--- config.mk ---
export PLATFORM = asap7
export DESIGN_NAME = difftest_commit_buffer
export DESIGN_NICKNAME = d
export VERILOG_FILES = /design/src/rtl/difftest_commit_buffer.sv
export SDC_FILE = /design/constraint.sdc
export NUM_CORES = 2
export LEC_CHECK = 0
export BUFFER_PORTS_ARGS = -buffer_cell BUFx2_ASAP7_75t_R
export CORE_UTILIZATION = 60
export CORNER = BC
export CTS_BUF_LIST = BUFx8_ASAP7_75t_R BUFx16f_ASAP7_75t_R
export CTS_CLUSTER_SIZE = 24
export DETAILED_ROUTE_END_ITERATION = 8
export PLACE_DENSITY = 0.8
export SLEW_MARGIN = 20
export SYNTH_ARGS = -nofsm -noshare
export SYNTH_HDL_FRONTEND = slang
export SYNTH_SLANG_ARGS = --single-unit
--- constraint.sdc ---
# times in ps, capacitances in fF
create_clock -name clock -period 326 [get_ports clock]
set_clock_uncertainty 20 [all_clocks]
set_input_delay 65.2 -clock clock [delete_from_list [all_inputs] [get_ports clock]]
set_output_delay 65.2 -clock clock [all_outputs]
set_load 2 [all_outputs]
--- src/rtl/difftest_commit_buffer.sv ---
// In-order retire FIFO feeding COMMIT_WIDTH registered difftest commit slots; slot 0 always carries the oldest entry.
// Define DIFFTEST_COMMIT_CNT_EN to add the 64-bit cnt_commit output (total instructions reported).
module difftest_commit_buffer #(
  parameter int         DEPTH        = 8,
  parameter int         COMMIT_WIDTH = 2,
  parameter logic [7:0] CORE_ID      = 8'd0
) (
  input  logic                        clock,
  input  logic                        reset,
  input  logic                        in_valid,
  output logic                        in_ready,
  input  logic [7:0]                  in_special,
  input  logic                        in_skip,
  input  logic                        in_isRVC,
  input  logic                        in_rfwen,
  input  logic                        in_fpwen,
  input  logic [31:0]                 in_wpdest,
  input  logic [7:0]                  in_wdest,
  input  logic [63:0]                 in_pc,
  input  logic [31:0]                 in_instr,
  input  logic                        stall,
  output logic [7:0]                  out_coreid,
  output logic [COMMIT_WIDTH-1:0]     out_valid,
  output logic [8*COMMIT_WIDTH-1:0]   out_index,
  output logic [8*COMMIT_WIDTH-1:0]   out_special,
  output logic [COMMIT_WIDTH-1:0]     out_skip,
  output logic [COMMIT_WIDTH-1:0]     out_isRVC,
  output logic [COMMIT_WIDTH-1:0]     out_rfwen,
  output logic [COMMIT_WIDTH-1:0]     out_fpwen,
  output logic [32*COMMIT_WIDTH-1:0]  out_wpdest,
  output logic [8*COMMIT_WIDTH-1:0]   out_wdest,
  output logic [64*COMMIT_WIDTH-1:0]  out_pc,
`ifdef DIFFTEST_COMMIT_CNT_EN
  output logic [63:0]                 cnt_commit,
`endif
  output logic [32*COMMIT_WIDTH-1:0]  out_instr
);

  localparam int AW = $clog2(DEPTH);
  localparam int PW = AW + 1;
  localparam int EW = 148;

  logic [EW-1:0]           mem_r [DEPTH];
  logic [PW-1:0]           wr_ptr_r;
  logic [PW-1:0]           rd_ptr_r;
  logic [EW-1:0]           slot_r [COMMIT_WIDTH];
  logic [COMMIT_WIDTH-1:0] slot_valid_r;

  logic [PW-1:0]           count_s;
  logic [PW-1:0]           drain_n_s;
  logic                    enq_s;
  logic [EW-1:0]           entry_in_s;
  logic [AW-1:0]           rd_idx_s [COMMIT_WIDTH];

  // Entry layout: special, flags, wpdest, wdest, pc, instr (instr at the LSB end)
  assign entry_in_s = {in_special, in_skip, in_isRVC, in_rfwen, in_fpwen,
                       in_wpdest, in_wdest, in_pc, in_instr};

  assign count_s  = wr_ptr_r - rd_ptr_r;
  assign in_ready = (count_s < PW'(DEPTH));
  assign enq_s    = in_valid && in_ready;

  // Number of entries drained this cycle
  always_comb begin
    drain_n_s = '0;
    if (stall) begin
      drain_n_s = '0;
    end else if (count_s < PW'(COMMIT_WIDTH)) begin
      drain_n_s = count_s;
    end else begin
      drain_n_s = PW'(COMMIT_WIDTH);
    end
  end

  // Storage index of the k-th oldest entry
  always_comb begin
    for (int k = 0; k < COMMIT_WIDTH; k++) begin
      rd_idx_s[k] = rd_ptr_r[AW-1:0] + AW'(k);
    end
  end

  // FIFO storage and pointers
  always_ff @(posedge clock or negedge reset) begin
    if (!reset) begin
      wr_ptr_r <= '0;
      rd_ptr_r <= '0;
      for (int i = 0; i < DEPTH; i++) begin
        mem_r[i] <= '0;
      end
    end else begin
      if (enq_s) begin
        mem_r[wr_ptr_r[AW-1:0]] <= entry_in_s;
        wr_ptr_r                <= wr_ptr_r + PW'(1);
      end
      rd_ptr_r <= rd_ptr_r + drain_n_s;
    end
  end

  // Commit slots: undrained slots drop valid but keep their last data
  always_ff @(posedge clock or negedge reset) begin
    if (!reset) begin
      slot_valid_r <= '0;
      for (int k = 0; k < COMMIT_WIDTH; k++) begin
        slot_r[k] <= '0;
      end
    end else begin
      for (int k = 0; k < COMMIT_WIDTH; k++) begin
        if (PW'(k) < drain_n_s) begin
          slot_r[k]       <= mem_r[rd_idx_s[k]];
          slot_valid_r[k] <= 1'b1;
        end else begin
          slot_valid_r[k] <= 1'b0;
        end
      end
    end
  end

`ifdef DIFFTEST_COMMIT_CNT_EN
  logic [63:0] cnt_commit_r;

  // Running total of reported instructions, wraps modulo 2^64
  always_ff @(posedge clock or negedge reset) begin
    if (!reset) begin
      cnt_commit_r <= 64'd0;
    end else begin
      cnt_commit_r <= cnt_commit_r + 64'(drain_n_s);
    end
  end

  assign cnt_commit = cnt_commit_r;
`endif

  assign out_coreid = CORE_ID;
  assign out_valid  = slot_valid_r;

  for (genvar k = 0; k < COMMIT_WIDTH; k++) begin : g_slot
    assign out_index[8*k +: 8]    = 8'(k);
    assign out_special[8*k +: 8]  = slot_r[k][147:140];
    assign out_skip[k]            = slot_r[k][139];
    assign out_isRVC[k]           = slot_r[k][138];
    assign out_rfwen[k]           = slot_r[k][137];
    assign out_fpwen[k]           = slot_r[k][136];
    assign out_wpdest[32*k +: 32] = slot_r[k][135:104];
    assign out_wdest[8*k +: 8]    = slot_r[k][103:96];
    assign out_pc[64*k +: 64]     = slot_r[k][95:32];
    assign out_instr[32*k +: 32]  = slot_r[k][31:0];
  end

endmodule

==> out/metrics.csv <==
metric,value,unit
Final Max Slew Viols,0,
M3 usage,40.8,%
Iteration-0 DRC Markers,3795,
iteration count of the initial detailed-routing pass,7,
WP data required,377,ps
Initial Util,60.2,%
Ports,475,
final setup vio count,37,
CTS Root Cell,BUFx16f,
Power Density,35500,nW/um2
row count,170,
IO buf count,450,
ys async rst share,100,%
Worst Path Max Fanout,92,
WS Path Type,reg -> reg,
M2 Track Usage GR,45.4,%
worst hold-check path type,in -> reg,
Synth Cell Area,1270,um2
diodes inserted,0,
Tcrit/Tclk final,112,%
Place WS,-3.77,ps
TritonCTS clock tree,built,
post-route worst setup slack,-39.1,ps
outcome,finished with violations,
synthesis-stage register bit count,1490,
Yosys Warn Count,1,
NetSw,22.0,mW
final hold viol count,0,
worst-skew pair later-pin latency,80,ps
DRC errors left,0,
M4 Use GR,7.04,%
Via Count,108000,
clock network fraction of total power,9.9,%
Top Usage Layer GRT,M2,
clock sinks,1490,
maximum vdd drop,20900,uV
Cells after Synth,9369,
critical path's most frequent cell,OA21x2,
final wirelength,39.7,mm
switch share,42.9,%
Syn Area/Cell,0.135,um2
slowest cell delay on critical path,79,ps
CTS Buf Count,79,
fin crit period,365,ps
Total Routing Usage GR,19.7,%
Gate power share,61.1,%
DR WL/cell,3.33,um
CP Capture Type,register,
Flop pwr share,29.0,%
CTS HTree Levels,3,
Fmax,2740,MHz
gr ovfl total,0,
Max clock buf depth,3,
Critical Path Slowest Stage Cell,OA211x2,
Layout Nets,11600,
failing checks,setup timing,
largest net degree at the start of global routing,136,
Placer Congestion,0.605,
Worst-Margin Slew,310,ps
CP Launch Type,register,
Int Pwr,29.3,mW
Clock transition at path regs,15,ps
area of the multi-input gates,579,um2
HPWL Detailed,23.6,mm
Crit path arrival time,416,ps
register area,565,um2
Leak,698,nW
Synth Flop Type,DFFASRHQNx1,
cells along the critical path,INVx6 > BUFx12f > BUFx6f > OA211x2 > OR4x1 > OA21x2 > OR3x1 > OA21x2,
RSZ-0062 raised after global routing,true,
Vias/cell,9.04,
Yosys cell types,35,
share of cells above drive strength 1,27.9,%
first-pass GRT wire length,57.0,mm
part of the Yosys area used for sequential elements,44.5,%
DIE AREA,2300,um2
vias in the first global route,93000,
area grow syn2layout,13.7,%
post-route antenna net violation count,0,
core box area,2110,um2
post-layout util,68.4,%
max-capacitance violation count,0,
Slew HR,3.23,%
Die W,48.0,um
filler instances,10500,
chip height,48.0,um
-- cell families after synthesis --
kind of cell | Yosys count | share of synthesized area, %
other | 2 | 0.00689
AO/OA/AOI/OAI | 3490 | 29.9
XOR/XNOR | 10 | 0.126
AND/OR/NAND/NOR | 2169 | 15.4
flip-flops | 1490 | 44.5
buffers and inverters | 2208 | 10.0
-- through the flow --
| stage | std cells | hold slack (ps) | instance area (um2) | TNS (ps) | power, mW |
|---|---|---|---|---|---|
| 2_1_floorplan | 10900 | 16.9 | 1340 | 0 | 38.9 |
| 3_3_place_gp | 11200 | 17.9 | 1360 | -2.40 | 44.1 |
| 3_5_place_dp | 11200 | 18.1 | 1360 | -36.5 | 44.5 |
| 4_1_cts | 11900 | 0.0303 | 1430 | -55.6 | 50.0 |
| 5_1_grt | 11900 | 9.07 | 1440 | -116 | 52.3 |
| 6_report | 11900 | 11.9 | 1440 | -329 | 51.3 |
-- cell type report --
| type | count | area share [%] |
|---|---|---|
| well taps | 426 | 0.861 |
| clock buffers | 90 | 1.92 |
| inverters | 1212 | 3.69 |
| flip-flops and latches | 1490 | 39.1 |
| multi-input cells | 5669 | 40.1 |
| repair buffers | 1462 | 9.37 |
| tie cells | 1514 | 4.59 |
| clock inverters | 53 | 0.289 |
-- path summary, 6_finish.rpt --
kind / startpoint / end / slack (ps) / cells after the start
hold / removal: in_pc[47] / mem_r[79] / 12 / 4
hold reg to reg: out_pc[103] / out_pc[103] / 18 / 1
setup reg to reg: rd_ptr_r[1] / out_pc[123] / -39 / 8
setup / recovery: rd_ptr_r[1] / out_pc[123] / -39 / 8
max in group asynchronous: reset / mem_r[923] / 149 / 5
min in group asynchronous: reset / mem_r[1121] / 25 / 4
-- synth_stat cells (all sizes together) (148+ instances only) --
master	number	area, um2
AND3	593	51.9
AND4	168	17.1
AO21	1270	111
AO221	148	21.6
AOI21	414	48.3
BUF	996	74.1
DFFASRHQN	1490	565
INV	1212	53.0
NAND2	606	53.0
OA21	443	45.2
OA211	712	83.0
OA22	276	40.2
OR3	409	35.8
OR4	254	25.9
-- power groups by stage --
stage               Clock (mW)  Combinational (mW)  Sequential [mW]
floorplan                    0                24.4             14.5
global placement             0                29.2             14.9
detailed placement           0                29.5             15.0
CTS                       5.02                30.2             14.8
global route              5.20                32.0             15.0
finish                    5.06                31.4             14.9
-- layout by cell type (no fill, tap or decap), types with 12 or more instances in the layout --
cell type    netlist  layout
NOR2x1            30      26
AOI21x1          414     414
AO221x1          148     148
BUFx4f             4      12
AO22x1            14      14
OAI21x1          141     141
INVx1           1210    1224
BUFx8              0      14
BUFx3             87     244
DFFASRHQNx1     1490    1490
OA222x2           33      33
AO21x1          1269    1269
OA21x2           443     443
OR2x2             40      39
BUFx6f             1     192
AO32x1            19      19
BUFx16f            0      88
OA211x2          712     712
AND2x2            68      64
INVx2              2      13
OR4x1            254     254
OR3x1            409     408
OA22x2           276     276
TIELOx1            1      23
AND3x1           593     587
NAND2x1          606     596
INVx4              0      12
TIEHIx1            1    1491
BUFx12f            0      21
BUFx2            904     964
AND4x1           168     167
-- registers in the layout, summed over array words and instances, names as in the netlist --
register	count
out_isRVC	2
rd_ptr_r	4
out_special	16
out_wdest	16
wr_ptr_r	4
out_wpdest	64
out_instr	64
out_skip	2
out_rfwen	2
out_pc	128
out_valid	2
out_fpwen	2
mem_r	1184
-- timing repair --
item,4_1_cts,5_1_grt
endpoints found under the setup margin,235,288
hold buffers,518,0
resized for setup,8,74
endpoints found under the hold margin,1219,0
gates cloned,0,11
setup buffers,18,39
pin swaps,4,36
-- metal layers --
layer | up-vias | routed length (um)
M2 | 57500 | 10300
M4 | 1237 | 8600
M5 | 34 | 1240
M3 | 13600 | 19500
M1 | 35400 | -
M7 | - | 22
M6 | 4 | 29
-- worst max-delay path, delay by kind of cell (launching register included) --
kind,cells,cell delay [ps]
flops,1,55
compound gates,3,106
buf+inv,3,54
simple gates,2,46
Note: power is estimated with default switching activity, not from simulation.
